Note: the PDK is modified. The flow below ran on ASAP7 with modified .lib files, in which the cells' delays, pin capacitances and power were randomly rescaled. The results are therefore not those of the original ASAP7. The other PDK files (.lef, .gds, wire RC) are unchanged.

--- config.mk ---
export PLATFORM = asap7
export DESIGN_NAME = dff_share_arb
export DESIGN_NICKNAME = d
export VERILOG_FILES = /design/src/rtl/dff_share_arb.sv
export SDC_FILE = /design/constraint.sdc
export NUM_CORES = 1
export LEC_CHECK = 0
export ABC_CLOCK_PERIOD_IN_PS = 723
export BUFFER_PORTS_ARGS = -buffer_cell BUFx2_ASAP7_75t_R
export CAP_MARGIN = 15
export CELL_PAD_IN_SITES_DETAIL_PLACEMENT = 1
export CELL_PAD_IN_SITES_GLOBAL_PLACEMENT = 2
export CORE_UTILIZATION = 31
export CORNER = WC
export DETAILED_ROUTE_END_ITERATION = 8
export PLACE_DENSITY = 0.76
export SETUP_SLACK_MARGIN = 40.0
export SLEW_MARGIN = 20
export SYNTH_ARGS = -nofsm -noshare
export SYNTH_HDL_FRONTEND = slang
export SYNTH_SLANG_ARGS = --single-unit
export WC_NLDM_LIB_FILES = /design/modified/asap7sc7p5t_AO_RVT_SS_nldm_211120.lib /design/modified/asap7sc7p5t_INVBUF_RVT_SS_nldm_220122.lib /design/modified/asap7sc7p5t_OA_RVT_SS_nldm_211120.lib /design/modified/asap7sc7p5t_SIMPLE_RVT_SS_nldm_211120.lib /design/modified/asap7sc7p5t_SEQ_RVT_SS_nldm_220123.lib
--- constraint.sdc ---
# times in ps, capacitances in fF
create_clock -name clk -period 723 [get_ports clk]
set_clock_uncertainty 15 [all_clocks]
set_input_delay 36.15 -clock clk [delete_from_list [all_inputs] [get_ports clk]]
set_output_delay 36.15 -clock clk [all_outputs]
set_load 0.5 [all_outputs]
--- src/rtl/dff_share_arb.sv ---
// Round-robin arbiter that sequences N producers onto one shared W-bit capture
// register, holding each captured value valid for HOLD cycles before re-arbitrating.
module dff_share_arb #(
  parameter int N    = 4,
  parameter int W    = 8,
  parameter int HOLD = 3
) (
  input  logic                 clk,
  input  logic                 rst_n,
  input  logic [N-1:0]         req,
  input  logic [N*W-1:0]       data_in,
  input  logic                 flush,
  output logic [N-1:0]         gnt,
  output logic [W-1:0]         q,
  output logic                 q_valid,
  output logic [$clog2(N)-1:0] owner,
  output logic                 busy
);

  localparam int PW = $clog2(N);
  localparam int CW = (HOLD > 1) ? $clog2(HOLD) : 1;

  typedef enum logic {
    S_IDLE = 1'b0,
    S_HOLD = 1'b1
  } state_t;

  state_t          state_q, state_d;
  logic [PW-1:0]   ptr_q, ptr_d;
  logic [CW-1:0]   cnt_q, cnt_d;
  logic [N-1:0]    gnt_d;
  logic [W-1:0]    q_d;
  logic [PW-1:0]   owner_d;
  logic [PW-1:0]   sel;
  logic            found;
  int              scan_idx;

  // Rotating scan starting at ptr; the first requester found wins.
  // NOTE: every variable written here gets a default first so no latch is inferred.
  always_comb begin
    sel      = '0;
    found    = 1'b0;
    scan_idx = 0;
    for (int k = 0; k < N; k++) begin
      scan_idx = int'(ptr_q) + k;
      if (scan_idx >= N) scan_idx = scan_idx - N;
      if (!found && req[scan_idx]) begin
        found = 1'b1;
        sel   = PW'(scan_idx);
      end
    end
  end

  always_comb begin
    state_d = state_q;
    ptr_d   = ptr_q;
    cnt_d   = cnt_q;
    gnt_d   = '0;
    q_d     = q;
    owner_d = owner;
    case (state_q)
      S_IDLE: begin
        // flush in IDLE suppresses arbitration for that edge only.
        if (!flush && found) begin
          state_d    = S_HOLD;
          gnt_d[sel] = 1'b1;
          q_d        = data_in[int'(sel)*W +: W];
          owner_d    = sel;
          cnt_d      = CW'(HOLD - 1);
        end
      end
      S_HOLD: begin
        if (flush || cnt_q == '0) begin
          state_d = S_IDLE;
          ptr_d   = (owner == PW'(N - 1)) ? '0 : owner + 1'b1;
        end else begin
          cnt_d = cnt_q - 1'b1;
        end
      end
      default: state_d = S_IDLE;
    endcase
  end

  // NOTE: sequential state uses non-blocking assignments so every register samples pre-edge values.
  always_ff @(posedge clk or negedge rst_n) begin
    if (!rst_n) begin
      state_q <= S_IDLE;
      ptr_q   <= '0;
      cnt_q   <= '0;
      gnt     <= '0;
      q       <= '0;
      owner   <= '0;
    end else begin
      state_q <= state_d;
      ptr_q   <= ptr_d;
      cnt_q   <= cnt_d;
      gnt     <= gnt_d;
      q       <= q_d;
      owner   <= owner_d;
    end
  end

  assign q_valid = (state_q == S_HOLD);
  assign busy    = (state_q == S_HOLD);

endmodule

--- asap7_excerpts/config.mk ---
# Excerpt of asap7/config.mk
# A value set with ?= is a default, which the design's own settings replace.
export DONT_USE_CELLS          = *x1p*_ASAP7* *xp*_ASAP7*
export DONT_USE_CELLS          += SDF* ICG*
export IO_PLACER_H             ?= M4
export IO_PLACER_V             ?= M5
export PLACE_DENSITY ?= 0.60
export MIN_ROUTING_LAYER       ?= M2
export MIN_CLK_ROUTING_LAYER   ?= M4
export MAX_ROUTING_LAYER       ?= M7
--- asap7_excerpts/tech.lef ---
# Excerpt of asap7/lef/asap7_tech_1x_201209.lef
LAYER M1
  TYPE ROUTING ;
  DIRECTION VERTICAL ;
  PITCH 0.036 ;
  WIDTH 0.018 ;
END M1
LAYER M2
  TYPE ROUTING ;
  DIRECTION HORIZONTAL ;
  WIDTH 0.018 ;
  PITCH 0.045 0.036 ;
END M2
LAYER M3
  TYPE ROUTING ;
  DIRECTION VERTICAL ;
  PITCH 0.036 ;
  WIDTH 0.018 ;
END M3
LAYER M4
  TYPE ROUTING ;
  DIRECTION HORIZONTAL ;
  PITCH 0.048 ;
  WIDTH 0.024 ;
END M4
LAYER M5
  TYPE ROUTING ;
  DIRECTION VERTICAL ;
  PITCH 0.048 ;
  WIDTH 0.024 ;
END M5
LAYER M6
  TYPE ROUTING ;
  DIRECTION HORIZONTAL ;
  PITCH 0.064 ;
  WIDTH 0.032 ;
END M6
LAYER M7
  TYPE ROUTING ;
  DIRECTION VERTICAL ;
  PITCH 0.064 ;
  WIDTH 0.032 ;
  TYPE ROUTING ;
  DIRECTION VERTICAL ;
END M7
# Excerpt of asap7/lef/asap7sc7p5t_28_R_1x_220121a.lef
SITE asap7sc7p5t
  CLASS CORE ;
  SIZE 0.054 BY 0.270 ;
END asap7sc7p5t
--- asap7_excerpts/setRC.tcl ---
# Excerpt of asap7/setRC.tcl
# Resistance in kohm and capacitance in fF, per um of wire. Final timing uses extracted values instead.
set_layer_rc -layer M2 -resistance 4.62311E-02 -capacitance 1.84542E-01
set_layer_rc -layer M3 -resistance 3.63251E-02 -capacitance 1.53955E-01
set_layer_rc -layer M4 -resistance 2.03083E-02 -capacitance 1.89434E-01
set_layer_rc -layer M5 -resistance 1.93005E-02 -capacitance 1.71593E-01
set_layer_rc -layer M6 -resistance 1.18619E-02 -capacitance 1.76146E-01
set_layer_rc -layer M7 -resistance 1.25311E-02 -capacitance 1.47030E-01
set_wire_rc -signal -resistance 3.23151E-02 -capacitance 1.73323E-01
set_wire_rc -clock -resistance 5.13971E-02 -capacitance 1.44549E-01
--- asap7_excerpts/modified/cells.lib ---
/* modified .lib: these are not the original PDK's values */
/* An excerpt, not the whole library; the values are the modified ones that the flow read. It holds,
   for a selection of cell families, the type with the most instances after synthesis (run 1). Some
   cells of the worst setup path after synthesis (run 1) are included. Delay tables are given for
   some arcs of that path, cut to the rows and columns near its slews and loads. Of an arc's
   conditions, only those that set its delay on the path are kept. Further tables are examples, with
   their first few index points only. All files have the units and conditions of the first. Other
   cells, attributes and tables are omitted. */
/* /design/modified/asap7sc7p5t_AO_RVT_SS_nldm_211120.lib (modified) */
library (asap7sc7p5t_AO_RVT_SS_nldm_211120) {
  delay_model : table_lookup;
  capacitive_load_unit (1,ff);
  leakage_power_unit : "1pW";
  time_unit : "1ps";
  voltage_unit : "1V";
  input_threshold_pct_fall : 50;
  input_threshold_pct_rise : 50;
  nom_voltage : 0.63;
  output_threshold_pct_fall : 50;
  output_threshold_pct_rise : 50;
  slew_lower_threshold_pct_fall : 10;
  slew_lower_threshold_pct_rise : 10;
  slew_upper_threshold_pct_fall : 90;
  slew_upper_threshold_pct_rise : 90;
  lu_table_template (delay_template_7x7_x1) {
    variable_1 : input_net_transition;
    variable_2 : total_output_net_capacitance;
  }
  cell (AO21x1_ASAP7_75t_R) {
    area : 0.08748;
    leakage_power () {
      value : 2983.72;
    }
    pin (Y) {
      direction : output;
      function : "(A1 * A2) + (B)";
    }
    pin (A1) {
      direction : input;
      capacitance : 0.483636;
    }
    pin (A2) {
      direction : input;
      capacitance : 0.496557;
    }
    pin (B) {
      direction : input;
      capacitance : 0.497393;
    }
  }
  cell (AO221x1_ASAP7_75t_R) {
    area : 0.1458;
    pin (Y) {
      direction : output;
      function : "(A1 * A2) + (B1 * B2) + (C)";
      timing () {
        related_pin : "B1";
        timing_sense : positive_unate;
        timing_type : combinational;
        when : "(A1 * !A2 * B2 * !C)";
        cell_rise (delay_template_7x7_x1) {
          index_1 ("10, 20, 40");
          index_2 ("0.72, 1.44");
          values ( \
            "35.99, 42.0469", \
            "39.1631, 45.2037", \
            "46.0382, 52.0647" \
          );
        }
      }
    }
    pin (A1) {
      direction : input;
      capacitance : 0.410926;
    }
    pin (A2) {
      direction : input;
      capacitance : 0.380388;
    }
    pin (B1) {
      direction : input;
      capacitance : 0.454637;
    }
    pin (B2) {
      direction : input;
      capacitance : 0.423997;
    }
    pin (C) {
      direction : input;
      capacitance : 0.421021;
    }
  }
}
/* /design/modified/asap7sc7p5t_INVBUF_RVT_SS_nldm_220122.lib (modified) */
library (asap7sc7p5t_INVBUF_RVT_SS_nldm_211120) {
  lu_table_template (delay_template_7x7_x1) {
    variable_1 : input_net_transition;
    variable_2 : total_output_net_capacitance;
  }
  power_lut_template (power_template_7x7_x1) {
    variable_1 : input_transition_time;
    variable_2 : total_output_net_capacitance;
  }
  cell (BUFx6f_ASAP7_75t_R) {
    area : 0.1458;
    leakage_power () {
      value : 8316.83;
    }
    pin (Y) {
      direction : output;
      function : "A";
      timing () {
        related_pin : "A";
        timing_sense : positive_unate;
        timing_type : combinational;
        cell_fall (delay_template_7x7_x1) {
          index_1 ("20, 40");
          index_2 ("2.88, 5.76, 11.52");
          values ( \
            "30.5367, 34.1241, 40.1084", \
            "37.8301, 41.442, 47.3949" \
          );
        }
      }
      internal_power () {
        related_pin : "A";
        rise_power (power_template_7x7_x1) {
          index_1 ("5, 10, 20");
          index_2 ("2.88, 5.76");
          values ( \
            "0.385539, 0.401947", \
            "0.381024, 0.3971", \
            "0.369977, 0.383285" \
          );
        }
      }
    }
    pin (A) {
      direction : input;
      capacitance : 0.962546;
    }
  }
  cell (INVx1_ASAP7_75t_R) {
    area : 0.04374;
    leakage_power () {
      value : 700.086;
    }
    pin (Y) {
      direction : output;
      function : "!A";
      timing () {
        related_pin : "A";
        timing_sense : negative_unate;
        timing_type : combinational;
        cell_rise (delay_template_7x7_x1) {
          index_1 ("5, 10");
          index_2 ("0.72, 1.44, 2.88");
          values ( \
            "11.3271, 16.6706, 27.2217", \
            "13.3443, 18.7246, 29.2879" \
          );
        }
      }
    }
    pin (A) {
      direction : input;
      capacitance : 0.64243;
    }
  }
}
/* /design/modified/asap7sc7p5t_OA_RVT_SS_nldm_211120.lib (modified) */
library (asap7sc7p5t_OA_RVT_SS_nldm_211120) {
  lu_table_template (delay_template_7x7_x1) {
    variable_1 : input_net_transition;
    variable_2 : total_output_net_capacitance;
  }
  power_lut_template (power_template_7x7_x1) {
    variable_1 : input_transition_time;
    variable_2 : total_output_net_capacitance;
  }
  cell (OA211x2_ASAP7_75t_R) {
    area : 0.11664;
    leakage_power () {
      value : 2828.35;
    }
    pin (Y) {
      direction : output;
      function : "(A1 * B * C) + (A2 * B * C)";
      timing () {
        related_pin : "B";
        timing_sense : positive_unate;
        timing_type : combinational;
        when : "(A1 * A2 * C)";
        cell_fall (delay_template_7x7_x1) {
          index_1 ("10, 20, 40");
          index_2 ("1.44, 2.88");
          values ( \
            "90.2524, 100.586", \
            "95.5687, 105.898", \
            "107.229, 117.552" \
          );
        }
      }
      internal_power () {
        related_pin : "C";
        when : "(!A1 * A2 * B)";
        rise_power (power_template_7x7_x1) {
          index_1 ("5, 10");
          index_2 ("1.44, 2.88");
          values ( \
            "0.119689, 0.122826", \
            "0.119127, 0.122272" \
          );
        }
      }
    }
    pin (A1) {
      direction : input;
      capacitance : 0.570173;
    }
    pin (A2) {
      direction : input;
      capacitance : 0.606568;
    }
    pin (B) {
      direction : input;
      capacitance : 0.459827;
    }
    pin (C) {
      direction : input;
      capacitance : 0.472697;
    }
  }
  cell (OAI21x1_ASAP7_75t_R) {
    area : 0.11664;
    pin (Y) {
      direction : output;
      function : "(!A1 * !A2) + (!B)";
      timing () {
        related_pin : "A1";
        timing_sense : negative_unate;
        timing_type : combinational;
        cell_rise (delay_template_7x7_x1) {
          index_1 ("10, 20");
          index_2 ("1.44, 2.88, 5.76");
          values ( \
            "35.1537, 50.5502, 80.8639", \
            "40.1954, 55.6201, 85.9978" \
          );
        }
      }
    }
    pin (A1) {
      direction : input;
      capacitance : 1.29558;
    }
    pin (A2) {
      direction : input;
      capacitance : 1.1017;
    }
    pin (B) {
      direction : input;
      capacitance : 1.47113;
    }
  }
}
/* /design/modified/asap7sc7p5t_SIMPLE_RVT_SS_nldm_211120.lib (modified) */
library (asap7sc7p5t_SIMPLE_RVT_SS_nldm_211120) {
  lu_table_template (delay_template_7x7_x1) {
    variable_1 : input_net_transition;
    variable_2 : total_output_net_capacitance;
  }
  cell (AND2x2_ASAP7_75t_R) {
    area : 0.08748;
    leakage_power () {
      value : 3839.38;
    }
    pin (Y) {
      direction : output;
      function : "(A * B)";
      timing () {
        related_pin : "A";
        timing_sense : positive_unate;
        timing_type : combinational;
        cell_rise (delay_template_7x7_x1) {
          index_1 ("5, 10");
          index_2 ("1.44, 2.88, 5.76");
          values ( \
            "38.8143, 46.597, 60.3047", \
            "40.7702, 48.5491, 62.2664" \
          );
        }
      }
    }
    pin (A) {
      direction : input;
      capacitance : 0.519095;
    }
    pin (B) {
      direction : input;
      capacitance : 0.56885;
    }
  }
  cell (NAND2x1_ASAP7_75t_R) {
    area : 0.08748;
    leakage_power () {
      value : 1285.07;
    }
    pin (Y) {
      direction : output;
      function : "(!A) + (!B)";
      timing () {
        related_pin : "B";
        timing_sense : negative_unate;
        timing_type : combinational;
        cell_fall (delay_template_7x7_x1) {
          index_1 ("80, 160, 320");
          index_2 ("0.72, 1.44");
          values ( \
            "27.0692, 35.3627", \
            "34.0475, 45.6382", \
            "41.58, 57.382" \
          );
        }
      }
    }
    pin (A) {
      direction : input;
      capacitance : 1.04514;
    }
    pin (B) {
      direction : input;
      capacitance : 1.04462;
    }
  }
  cell (NOR2x1_ASAP7_75t_R) {
    area : 0.08748;
    leakage_power () {
      value : 1460.73;
    }
    pin (Y) {
      direction : output;
      function : "(!A * !B)";
      timing () {
        related_pin : "A";
        timing_sense : negative_unate;
        timing_type : combinational;
        cell_rise (delay_template_7x7_x1) {
          index_1 ("5, 10");
          index_2 ("0.72, 1.44");
          values ( \
            "17.0125, 22.6857", \
            "19.0037, 24.7189" \
          );
        }
      }
    }
    pin (A) {
      direction : input;
      capacitance : 0.846185;
    }
    pin (B) {
      direction : input;
      capacitance : 0.860089;
    }
  }
  cell (OR2x2_ASAP7_75t_R) {
    area : 0.08748;
    leakage_power () {
      value : 2137.34;
    }
    pin (Y) {
      direction : output;
      function : "(A) + (B)";
      timing () {
        related_pin : "A";
        timing_sense : positive_unate;
        timing_type : combinational;
        cell_rise (delay_template_7x7_x1) {
          index_1 ("5, 10");
          index_2 ("1.44, 2.88, 5.76");
          values ( \
            "42.6726, 51.3526, 67.0626", \
            "45.753, 54.4248, 70.1842" \
          );
        }
      }
    }
    pin (A) {
      direction : input;
      capacitance : 0.454113;
    }
    pin (B) {
      direction : input;
      capacitance : 0.467348;
    }
  }
  cell (TIEHIx1_ASAP7_75t_R) {
    area : 0.04374;
    leakage_power () {
      value : 1.54607;
    }
    pin (H) {
      direction : output;
      function : "1";
    }
  }
  cell (XOR2x2_ASAP7_75t_R) {
    area : 0.16038;
    leakage_power () {
      value : 3357.36;
    }
    pin (Y) {
      direction : output;
      function : "(A * !B) + (!A * B)";
      timing () {
        related_pin : "A";
        timing_sense : positive_unate;
        timing_type : combinational;
        when : "!B";
        cell_rise (delay_template_7x7_x1) {
          index_1 ("5, 10, 20");
          index_2 ("1.44, 2.88");
          values ( \
            "45.3552, 53.7384", \
            "47.3551, 55.7204", \
            "50.8003, 59.1653" \
          );
        }
      }
    }
    pin (A) {
      direction : input;
      capacitance : 0.821837;
    }
    pin (B) {
      direction : input;
      capacitance : 0.874121;
    }
  }
}
/* /design/modified/asap7sc7p5t_SEQ_RVT_SS_nldm_220123.lib (modified) */
library (asap7sc7p5t_SEQ_RVT_SS_nldm_220123) {
  lu_table_template (delay_template_7x7) {
    variable_1 : input_net_transition;
    variable_2 : total_output_net_capacitance;
  }
  power_lut_template (passive_power_template_7x1) {
    variable_1 : input_transition_time;
  }
  cell (DFFASRHQNx1_ASAP7_75t_R) {
    area : 0.37908;
    leakage_power () {
      value : 4044.43;
    }
    pin (QN) {
      direction : output;
      function : "IQN";
      timing () {
        related_pin : "CLK";
        timing_sense : non_unate;
        timing_type : rising_edge;
        cell_rise (delay_template_7x7) {
          index_1 ("5, 10");
          index_2 ("1.44, 2.88, 5.76");
          values ( \
            "116.959, 135.834, 167.075", \
            "119.558, 138.428, 169.667" \
          );
        }
      }
    }
    pin (CLK) {
      direction : input;
      capacitance : 0.416623;
      internal_power () {
        when : "(!D * !RESETN * !SETN * !QN)";
        rise_power (passive_power_template_7x1) {
          index_1 ("5, 10");
          values ( \
            "0.235617, 0.233873" \
          );
        }
      }
    }
    pin (D) {
      direction : input;
      capacitance : 0.506699;
    }
    pin (RESETN) {
      direction : input;
      capacitance : 0.675864;
    }
    pin (SETN) {
      direction : input;
      capacitance : 0.985354;
    }
    ff (IQN,IQNN) {
      clear : "!SETN";
      clocked_on : "CLK";
      next_state : "!D";
      preset : "!RESETN";
    }
  }
}
# results with the modified .lib
# Word-level counts from Yosys, hierarchy flattened
# Cells that the tools add are included.
[totals]
out_inout_bits = 16
register_bits = 19
[classes]
n_bitwise = 1
shifts = 1
eq_ne = 3
n_mux = 35
reduce_logical = 14
addsub = 9
n_lt_le_gt_ge = 10
[op_table]
columns = ["op", "n"]
rows = [
  ["$lt A32 B4 Y1 const B", 4],
  ["$mux W32", 4],
  ["$shiftx A32 B6 Y8", 1],
  ["$mux W1", 15],
  ["$mux W2", 7],
  ["$sub A3 B3 Y4 const B", 3],
  ["$ge A3 B3 Y1 const B", 3],
  ["$bmux W1 S2", 4],
  ["$mux W4", 2],
  ["$add A2 B2 Y3 const B", 2],
  ["$reduce_and A2 Y1", 3],
  ["$logic_and A1 B1 Y1", 5],
  ["$logic_not A1 Y1", 4],
  ["$ne A2 B2 Y1 const B", 2],
  ["$pmux W2 S2", 1],
  ["$sub A2 B3 Y4 const B", 1],
  ["$add A2 B1 Y3 const B", 1],
  ["$ge A2 B3 Y1 const B", 1],
  ["$lt A2 B3 Y1 const B", 1],
  ["$add A2 B1 Y2 const B", 1],
  ["$demux W1 S2", 1],
  ["$eq A2 B2 Y1 const B", 1],
  ["$ge A2 B1 Y1 const B", 1],
  ["$logic_not A2 Y1", 1],
  ["other kinds (4)", 4],
]

# Depth between registers and ports, before layout
# Gate-level depths: netlist (run 1).
[logic_depth]
word_depth = 21
depth_mapped = 8

# Worst setup path before layout (run 1)
# OpenSTA, ideal clock, no wires.
[synth_timing]
path_type = "flip-flop to flip-flop"
from = "reg ptr_q[0]"
to = "reg q[2]"
slack_ps = 132.5
n_path_buf = 3
path_stages_with_launch = 9
arrival_ps = 529.7
period_less_slack_ps = 590.5
path_cell_list = "DFFASRHQNx1 NAND2x1 OA211x2 BUFx6f OAI21x1 BUFx6f AO21x1 AO221x1 BUFx6f"
[synth_via]
elab_chain_cells = 17
elab_cells_between_ends = 44
classes_between = "add/sub: 7; order compare: 4; shift: 1; mux: 24; reduce/logical: 8"
[synth_rtl]
columns = ["element", "line", "text"]
rows = [
  ["start, declared", "29", "logic [PW-1:0] ptr_q, ptr_d;"],
  ["start signal, assigned", "95", "ptr_q <= ptr_d;"],
  ["branches (longest 17 deep; another with $sub A3 B3 Y4)", "n/a", ""],
  ["end signal, assigned", "98", "q <= q_d;"],
  ["end, declared", "14", "output logic [W-1:0] q,"],
]
# Several ways; the timed one is not identified. The select of a mux whose other input is x is not followed.
# A chain may end at the register's enable or synchronous reset.

# Worst setup path after layout (run 1)
[layout_timing]
from = "reg ptr_q[0]"
to = "reg q[4]"
# The elaborated chain is that of the path after synthesis.

# The excerpt's cells in the synthesized netlist (run 1)
[synth_cell_usage]
columns = ["lib_cell", "n", "area_um2"]
rows = [
  ["INVx1", 23, 1.006],
  ["DFFASRHQNx1", 19, 7.203],
  ["AO21x1", 15, 1.312],
  ["BUFx6f", 12, 1.750],
  ["OA211x2", 12, 1.400],
  ["AO221x1", 8, 1.166],
  ["AND2x2", 8, 0.700],
  ["NOR2x1", 8, 0.700],
  ["NAND2x1", 4, 0.350],
  ["OAI21x1", 3, 0.350],
  ["OR2x2", 2, 0.175],
  ["XOR2x2", 1, 0.160],
  ["TIEHIx1", 1, 0.044],
  ["other types (10)", 29, 3.280],
  ["all cells", 145, 19.596],
]

# Slew, load and delay along the worst setup path after synthesis (run 1)
# OpenSTA, ideal clock, no wires.
[synth_path_start]
path_type = "flip-flop to flip-flop"
launch_clk_at_ps = 0.0
[synth_path_arcs]
columns = ["lib_cell", "pins", "edges", "input_transition_ps", "load_cap_fF", "arc_delay_ps", "t_out_ps"]
rows = [
  ["DFFASRHQNx1", "CLK to QN", "rise to rise", 0.0, 3.62, 141.3, 141.3],
  ["NAND2x1", "B to Y", "rise to fall", 100.9, 0.95, 31.8, 173.1],
  ["OA211x2", "B to Y", "fall to fall", 38.5, 0.96, 102.9, 276.0],
  ["BUFx6f", "A to Y", "fall to fall", 37.0, 6.30, 40.9, 316.9],
  ["OAI21x1", "A1 to Y", "fall to rise", 19.5, 3.81, 65.1, 382.0],
  ["BUFx6f", "A to Y", "rise to rise", 108.1, 5.24, 52.9, 434.9],
  ["AO21x1", "A2 to Y", "rise to rise", 23.6, 0.45, 29.1, 464.0],
  ["AO221x1", "B1 to Y", "rise to rise", 14.4, 0.96, 39.4, 503.4],
  ["BUFx6f", "A to Y", "rise to rise", 25.5, 0.51, 26.3, 529.7],
]
[synth_capture]
arrival_ps = 529.7
required_time_ps = 662.3
slack_ps = 132.5

# results with the modified .lib
==> impl_metrics.py, run 1 <==
metrics = {
    "run_status": {
        "status": "finished clean",
    },
    "cts": {
        "cts_tree": "done",
        "numCtsBuffers": 3,
        "cts_resized": 0,
        "cts_sinks": 19,
        "postCtsHoldBufs": 11,
        "post-cts-setup-buffer-count": 0,
        "clk_pin_slew_ps": 53,
        "htreeDepth": 1,
        "cts-root-buf": "BUFx2",
        "clk_path_buf_depth": 2,
        "clkLatencyLatePin_ps": 69,
    },
    "worst_setup_path": {
        "cpMaxStageDelayCell": "DFFASRHQNx1",
        "cp.arrival_ps": 637,
        "start_kind": "flop",
        "path_max_fanout": 11,
        "critPathKind": "reg2reg",
        "r2r_cells": 6,
        "crit_chain": "NAND2x1 > OA211x2 > OAI21x1 > BUFx3 > AO22x1 > AO221x1",
        "slowest_delay_ps": 168,
        "required_ps": 746,
        "cp-end-kind": "flop",
    },
    "die": {
        "rows": 29,
        "design.die.area_um2": 99.0,
        "coreArea_um2": 61.7,
        "start_util_pct": 31.7,
        "pin_count": 55,
        "die_h_um": 9.95,
        "die_w_um": 9.95,
    },
    "finish": {
        "area_delta_synth_final_pct": 29.3,
        "fillers": 442,
        "drive_above_1_share_pct": 49.1,
        "antenna_cells": 0,
        "final_nets": 262,
        "regArea_um2": 7.20,
        "multi_input_area_um2": 9.01,
    },
    "route": {
        "avgRoutedWirePerCell_um": 1.74,
        "dr.pass1.iters": 2,
        "final_antenna_net_count": 0,
        "viasPerCell": 5.85,
        "drt_wl_total_um": 487,
        "vias": 1638,
        "drc": 0,
        "drt-initial-drc-count": 26,
    },
    "sta": {
        "rsz0062_at_grt": "no",
        "maxSlewHeadroom_pct": 49.0,
        "drv_slew": 0,
        "fin_crit_sh_pct": 85.0,
        "layout_min_cycle_time_ps": 614,
        "worst_slack_ps": 109,
        "fin_tns_setup_ps": 0,
        "hold_viol": 0,
        "setup_violations": 0,
        "fmax_mhz": 1630,
        "tightest_slew_ps": 163,
    },
    "yosys": {
        "yosysUniqueCellTypes": 23,
        "synth_seq_cells": 19,
        "synth_area_um2": 19.6,
        "netlist_instances": 145,
        "avgSynthCellArea_um2": 0.135,
        "ys_seq_area_share_pct": 36.8,
        "yosys_warnings": 1,
    },
    "job": {
        "drv_cap": 0,
    },
    "placement": {
        "pre_cts_slack_ps": 115,
        "dp_hpwl_um": 384,
        "portBuffers": 54,
        "gp_congestion": 0.534,
    },
    "power_and_ir_drop": {
        "leakage_nw": 323,
        "powerDensity_nw_per_um2": 4820,
        "ir_worst_vdd_v": 0.000865,
    },
    "grt": {
        "grt_start_max_net_pins": 21,
        "grt.total_usage_pct": 6.11,
        "first_global_vias": 1635,
        "grt_first_pass_wirelength_um": 758,
        "overflow": 0,
    },
    "hold_path": {
        "hold_depth": 3,
        "hp-class": "in2reg",
    },
}
## sequential cells by signal, summed over array words and instances, names as in the netlist
| name | count |
|---|---|
| ptr_q | 2 |
| gnt | 4 |
| owner | 2 |
| q | 8 |
| cnt_q | 2 |
| busy | 1 |
## critical path: cells and delay by family (launching register included)
kind	cells	cell delay [ps]
flip-flops	1	168
AND/OR/NAND/NOR	1	38
AO/OA/AOI/OAI	4	289
buffers and inverters	1	70
## layout by cell type, fill, tap and decap left out, drive strengths merged
| cell | n |
|---|---|
| AND2 | 10 |
| AND3 | 6 |
| AO21 | 15 |
| AO22 | 8 |
| AO221 | 8 |
| BUF | 76 |
| DFFASRHQN | 19 |
| INV | 23 |
| NAND2 | 4 |
| NOR2 | 8 |
| OA21 | 5 |
| OA211 | 12 |
| OAI21 | 3 |
| OR2 | 2 |
| OR3 | 2 |
| OR4 | 1 |
| TIEHI | 19 |
| XOR2 | 1 |
## worst paths after layout
kind                                       from                   end  slack, ps
setup / recovery           ptr_q[0]$_DFFE_PN0P_      q[4]$_DFFE_PN0P_        109
hold / removal                       data_in[1]      q[1]$_DFFE_PN0P_          4
setup reg to reg           ptr_q[0]$_DFFE_PN0P_      q[4]$_DFFE_PN0P_        109
hold reg to reg            cnt_q[0]$_DFFE_PN0P_  cnt_q[0]$_DFFE_PN0P_        126
max in group asynchronous                 rst_n  owner[0]$_DFFE_PN0P_        638
min in group asynchronous                 rst_n      q[1]$_DFFE_PN0P_          7
## Yosys cell counts
cell type / number / share of area, %
AO221x1: 8 / 6.0
AND3x1: 3 / 1.3
TIEHIx1: 1 / 0.22
BUFx3: 1 / 0.45
OA21x2: 5 / 2.6
AND3x2: 3 / 1.6
AO22x1: 8 / 5.4
OA211x2: 12 / 7.1
BUFx2: 2 / 0.74
OR3x1: 2 / 0.89
AO21x1: 15 / 6.7
OR2x2: 2 / 0.89
AND2x4: 2 / 1.5
XOR2x2: 1 / 0.82
BUFx6f: 12 / 8.9
OAI21x1: 3 / 1.8
AND2x2: 8 / 3.6
BUFx8: 2 / 1.8
OR4x1: 1 / 0.52
NAND2x1: 4 / 1.8
DFFASRHQNx1: 19 / 37
NOR2x1: 8 / 3.6
INVx1: 23 / 5.1
## kinds of logic after synthesis
group | after synthesis | synth area share (%)
simple gates | 33 | 15.6
other cells | 1 | 0.223
xor+xnor | 1 | 0.818
compound gates | 51 | 29.5
buf+inv | 40 | 17.0
flops | 19 | 36.8
## per-layer routing
layer	routed length (um)	up-vias	track usage, %
M7	0	-	0
M6	0	0	0
M5	31	0	2.59
M4	41	32	1.65
M3	233	109	12.9
M2	181	872	12.5
M1	-	625	-
## area by class of cell
cell class              count  area share [%]
flip-flops and latches     19            28.4
repair buffers             72            20.9
well taps                  58            6.67
clock buffers               4            1.15
multi-input cells          85            35.6
inverters                  23            3.97
tie cells                  19            3.28
## report_power, final
part | switching [mW] | internal, mW | total [mW]
clock | 0.00709 | 0.00430 | 0.0114
combinational | 0.0286 | 0.0350 | 0.0639
sequential | 0.00767 | 0.0392 | 0.0469
## per-stage QoR
step	instances	power, mW	instance area [um^2]	utilization (%)	hold slack [ps]
final	280	0.122	25.3	41.0	3.81
after global routing	280	0.128	25.3	41.0	0.397
after CTS	277	0.123	25.1	40.7	2.52
after detailed placement	262	0.111	24.0	38.9	33.8
after global placement	262	0.110	24.0	38.9	34.2
after floorplan	163	0.111	20.4	-	-18.4
No activity file was read; power rests on OpenSTA's default activity.
==> inputs of run 2 (changes only) <==
Settings changed: ABC_CLOCK_PERIOD_IN_PS 723 to 570.
Clock period 723 ps to 570 ps, I/O delays scaled along.
# results with the modified .lib
==> impl_metrics.py, run 2 (synthesis results as in run 1) <==
metrics = {
    "run_status": {
        "status": "finished clean",
    },
    "worst_setup_path": {
        "cp.arrival_ps": 572,
        "slowest_delay_ps": 147,
        "required_ps": 594,
        "start_kind": "flop",
        "path_max_fanout": 17,
        "cpMaxStageDelayCell": "DFFASRHQNx1",
        "path_buf_inv": 2,
        "crit_chain": "BUFx3 > NAND2x1 > OA211x2 > OAI21x1 > BUFx6f > AO22x1 > AO221x1",
        "cp-startpoint": "ptr_q[0]$_DFFE_PN0P_",
        "rr_startpoint": "ptr_q[0]$_DFFE_PN0P_",
        "r2r_cells": 7,
        "path_depth": 7,
        "critPathKind": "reg2reg",
        "critPathTopFamily": "compound AO/OA/AOI/OAI gates",
        "cp-end-kind": "flop",
    },
    "grt": {
        "overflow": 0,
        "busiest_layer": "M3",
        "first_global_vias": 1745,
        "use_m3_pct": 13.0,
        "grt.total_usage_pct": 6.34,
        "grt_start_max_net_pins": 21,
        "grt_first_pass_wirelength_um": 795,
        "use_m4_pct": 1.86,
        "grtUsagem2_pct": 13.0,
    },
    "sta": {
        "fmax_mhz": 1820,
        "layout_min_cycle_time_ps": 548,
        "maxSlewHeadroom_pct": 57.4,
        "tightest_slew_ps": 136,
        "hold_viol": 0,
        "whs_ps": 8.63,
        "fin_crit_sh_pct": 96.2,
        "rsz0062_at_grt": "yes",
        "drv_slew": 0,
        "setup_violations": 0,
    },
    "cts": {
        "clk_path_buf_depth": 2,
        "numCtsBuffers": 3,
        "htreeDepth": 1,
        "cts_tree": "done",
        "clkLatencyLatePin_ps": 75,
        "clk_pin_slew_ps": 65,
        "cts_sinks": 19,
        "cts-root-buf": "BUFx2",
    },
    "hold_path": {
        "hold_depth": 4,
        "hp-class": "in2reg",
        "min_from": "data_in[16]",
    },
    "route": {
        "avgRoutedWirePerCell_um": 1.71,
        "viasPerCell": 5.69,
        "drt-initial-drc-count": 16,
        "drc": 0,
        "drt_wl_total_um": 508,
        "final_antenna_net_count": 0,
        "vias": 1689,
        "dr.pass1.iters": 3,
    },
    "die": {
        "coreArea_um2": 61.7,
        "die_h_um": 9.95,
        "pin_count": 55,
        "design.die.area_um2": 99.0,
        "rows": 29,
        "start_util_pct": 31.7,
        "die_w_um": 9.95,
    },
    "finish": {
        "largest_reg_flops": 8,
        "final_nets": 279,
        "layout_commonest_cell": "BUFx2",
        "regMostFlops": "q",
        "drive_above_1_share_pct": 52.7,
        "fin_util_pct": 44.4,
        "stdcell_area_um2": 27.4,
        "antenna_cells": 0,
        "area_delta_synth_final_pct": 40.0,
        "layout_common_cells": "BUFx2, INVx1, DFFASRHQNx1, TIEHIx1, AO21x1",
        "top_regs": "q (8), gnt (4)",
    },
    "placement": {
        "place_area_um2": 24.1,
        "dp_hpwl_um": 386,
        "gp_congestion": 0.534,
        "portBuffers": 54,
    },
    "power_and_ir_drop": {
        "power_mw": 0.184,
        "powerDensity_nw_per_um2": 6700,
        "leakage_nw": 381,
        "ir_worst_vdd_v": 0.00160,
    },
    "job": {
        "drv_cap": 0,
    },
}
run 2: changes by cell type in the layout (fill, tap and decap cells not counted):
cell    previous run  this run
BUFx24             0         1
BUFx2             72        78
OR2x2              2         1
BUFx3              4        10
OR2x6              0         2
BUFx6f             0         3
run 2: through the flow:
step / instances / setup TNS, ps / worst slack (ps)
after floorplan: 163 / -134 / -17.2
after global placement: 263 / 0 / 22.9
after detailed placement: 263 / 0 / 6.28
after CTS: 293 / 0 / 26.2
after global routing: 297 / 0 / 3.86
final: 297 / 0 / 21.8
run 2: final timing paths:
kind | end | slack [ps]
setup reg to reg | q[2]$_DFFE_PN0P_ | 22
setup / recovery | q[2]$_DFFE_PN0P_ | 22
max in group asynchronous | q[2]$_DFFE_PN0P_ | 468
hold reg to reg | cnt_q[0]$_DFFE_PN0P_ | 126
hold / removal | q[0]$_DFFE_PN0P_ | 9
min in group asynchronous | gnt[3]$_DFF_PN0_ | 19
run 2: cell type report:
type,instances,area (um^2)
Fill cell,450,34.3
Tie cell,19,0.831
Sequential cell,19,7.20
Clock buffer,4,0.656
Multi-Input combinational cell,86,9.27
Timing Repair Buffer,88,6.78
Inverter,23,1.01
Tap cell,58,1.69
run 2: worst register-to-register path, stage by stage, from the launching register on:
cell and delay, ps:
DFFASRHQNx1 147, BUFx3 43, NAND2x1 17, OA211x2 110, OAI21x1 46, BUFx6f 48
AO22x1 43, AO221x1 44
run 2: per-layer routing:
metal | wire, um | up-vias | part of all wire, %
M7 | 0 | - | 0
M6 | 0 | 0 | 0
M5 | 34 | 0 | 6.7
M4 | 36 | 34 | 7.1
M3 | 242 | 91 | 48
M2 | 195 | 904 | 38
M1 | - | 660 | -
run 2: repair_timing:
item	in CTS	in global routing
pin swaps	4	3
gates cloned	0	1
hold endpoints to repair	28	0
setup buffers	5	3
endpoints found under the setup margin	13	12
gates resized for setup	5	1
hold buffers	21	0
run 2: report_power, final:
part           internal, mW  switching [mW]  total (mW)
Sequential           0.0497         0.00902      0.0587
Clock                0.0176          0.0106      0.0282
Combinational        0.0562          0.0405      0.0970
Total                 0.123          0.0601       0.184
==> inputs of run 3 (changes only) <==
Settings changed: CORE_ASPECT_RATIO from default to 0.8.
# results with the modified .lib
==> impl_metrics.py, run 3 (synthesis results as in run 1) <==
metrics = {
    "sta": {
        "setup_violations": 0,
        "worst_slack_ps": 25.4,
        "hold_viol": 0,
        "fin_crit_sh_pct": 95.5,
        "fmax_mhz": 1840,
        "layout_min_cycle_time_ps": 545,
        "fin_tns_setup_ps": 0,
        "maxSlewHeadroom_pct": 57.9,
        "whs_ps": 15.6,
        "drv_slew": 0,
        "tightest_slew_ps": 135,
        "rsz0062_at_grt": "yes",
    },
    "cts": {
        "clkLatencyLatePin_ps": 72,
        "numCtsBuffers": 3,
        "cts_tree": "done",
        "clk_pin_slew_ps": 54,
        "htreeDepth": 1,
        "clk_path_buf_depth": 2,
        "cts-root-buf": "BUFx2",
        "cts_sinks": 19,
    },
    "placement": {
        "pre_cts_slack_ps": 8.40,
        "portBuffers": 54,
        "gp_congestion": 0.514,
        "dp.cells": 258,
        "dp_hpwl_um": 388,
    },
    "die": {
        "pin_count": 55,
        "start_util_pct": 31.5,
        "die_h_um": 9.11,
        "design.die.area_um2": 99.2,
        "rows": 26,
        "coreArea_um2": 62.2,
        "die_w_um": 10.9,
    },
    "grt": {
        "grt.total_usage_pct": 6.53,
        "first_global_vias": 1756,
        "overflow": 0,
        "grt_start_max_net_pins": 21,
        "grt_first_pass_wirelength_um": 804,
    },
    "worst_setup_path": {
        "slowest_delay_ps": 161,
        "cp-end-kind": "flop",
        "cpMostUsedCell": "OA211x2",
        "cpMaxStageDelayCell": "DFFASRHQNx1",
        "path_max_fanout": 8,
        "r2r_end": "q[1]$_DFFE_PN0P_",
        "required_ps": 627,
        "crit_chain": "NAND2x1 > OA211x2 > BUFx3 > OA211x2 > AO21x1 > AO221x1",
        "critPathKind": "reg2reg",
        "rrSetupSlack_ps": 25,
        "r2r_cells": 6,
        "start_kind": "flop",
        "rr_startpoint": "ptr_q[0]$_DFFE_PN0P_",
        "cp.arrival_ps": 601,
        "cp-startpoint": "ptr_q[0]$_DFFE_PN0P_",
    },
    "job": {
        "drv_cap": 0,
    },
    "power_and_ir_drop": {
        "powerDensity_nw_per_um2": 6170,
        "leakage_nw": 348,
        "ir_worst_vdd_v": 0.00122,
        "p_int_mw": 0.104,
        "swShare_pct": 35.5,
        "power_mw": 0.162,
        "p_comb_share_pct": 54.8,
        "share_seq_of_total_power_pct": 36.4,
        "clock_power_share_pct": 8.8,
        "p_switching_mw": 0.0574,
    },
    "finish": {
        "fillers": 432,
        "layout_commonest_cell": "BUFx2",
        "top_regs": "q (8), gnt (4)",
        "layout_common_cells": "BUFx2, INVx1, DFFASRHQNx1, TIEHIx1, AO21x1",
        "area_delta_synth_final_pct": 34.0,
        "multi_input_area_um2": 9.10,
        "largest_reg_flops": 8,
        "drive_above_1_share_pct": 51.9,
        "regArea_um2": 7.20,
        "stdcell_count": 287,
        "antenna_cells": 0,
        "regMostFlops": "q",
        "final_nets": 275,
    },
    "route": {
        "dr.pass1.iters": 3,
        "vias": 1717,
        "viasPerCell": 5.98,
        "drc": 0,
        "final_antenna_net_count": 0,
        "avgRoutedWirePerCell_um": 1.77,
        "drt_wl_total_um": 507,
        "drt-initial-drc-count": 14,
    },
    "hold_path": {
        "hold_depth": 4,
        "min_from": "data_in[17]",
        "hp-class": "in2reg",
        "holdPathEnd": "q[1]$_DFFE_PN0P_",
    },
    "run_status": {
        "status": "finished clean",
    },
}
## run 3: area by class of cell
class / count / area share [%]
flip-flops and latches: 19 / 27.4
inverters: 23 / 3.83
tie cells: 19 / 3.16
well taps: 52 / 5.77
clock inverters: 1 / 0.222
clock buffers: 3 / 0.833
repair buffers: 85 / 24.1
multi-input cells: 85 / 34.6
## run 3: per-stage QoR
step                      area (um^2)  utilization [%]
after floorplan                  20.4                -
after global placement           24.0             38.6
after detailed placement         24.0             38.6
after CTS                        26.2             42.1
after global routing             26.3             42.2
final                            26.3             42.2
## run 3: layer usage
layer / global-route usage (%) / wire length [um] / vias up
M1: - / - / 651
M2: 13.1 / 188 / 911
M3: 13.3 / 236 / 118
M4: 1.91 / 44 / 37
M5: 3.57 / 37 / 0
M6: 0 / 0 / 0
M7: 0 / 0 / -
## run 3: timing repair
item                                    CTS  global route
pin swaps                                 3             4
gates resized for setup                   1             0
gates cloned                              1             0
setup buffers                             3             0
endpoints found under the hold margin    27             1
hold buffers                             20             1
endpoints found under the setup margin   13            12
## run 3: power by group through the flow
stage | logic, mW | registers (mW) | clock network [mW]
2_1_floorplan | 0.0812 | 0.0590 | 0
6_report | 0.0888 | 0.0590 | 0.0142
4_1_cts | 0.0895 | 0.0592 | 0.0146
5_1_grt | 0.0939 | 0.0600 | 0.0157
3_5_place_dp | 0.0819 | 0.0605 | 0
3_3_place_gp | 0.0809 | 0.0601 | 0
## run 3: worst max path at each step
stage	to	slack (ps)	depth (start not counted)
after CTS	q[0]$_DFFE_PN0P_	23	6
after floorplan	q[2]$_DFFE_PN0P_	-17	8
after global routing	q[3]$_DFFE_PN0P_	8	6
final	q[1]$_DFFE_PN0P_	25	6
after detailed placement	owner[0]$_DFFE_PN0P_	8	5
after global placement	q[2]$_DFFE_PN0P_	22	5
## run 3: worst max-delay path: cells and delay by family (launching register included)
family / cells / cell delay, ps
flops: 1 / 161
simple gates: 1 / 33
buf+inv: 1 / 51
compound gates: 4 / 283
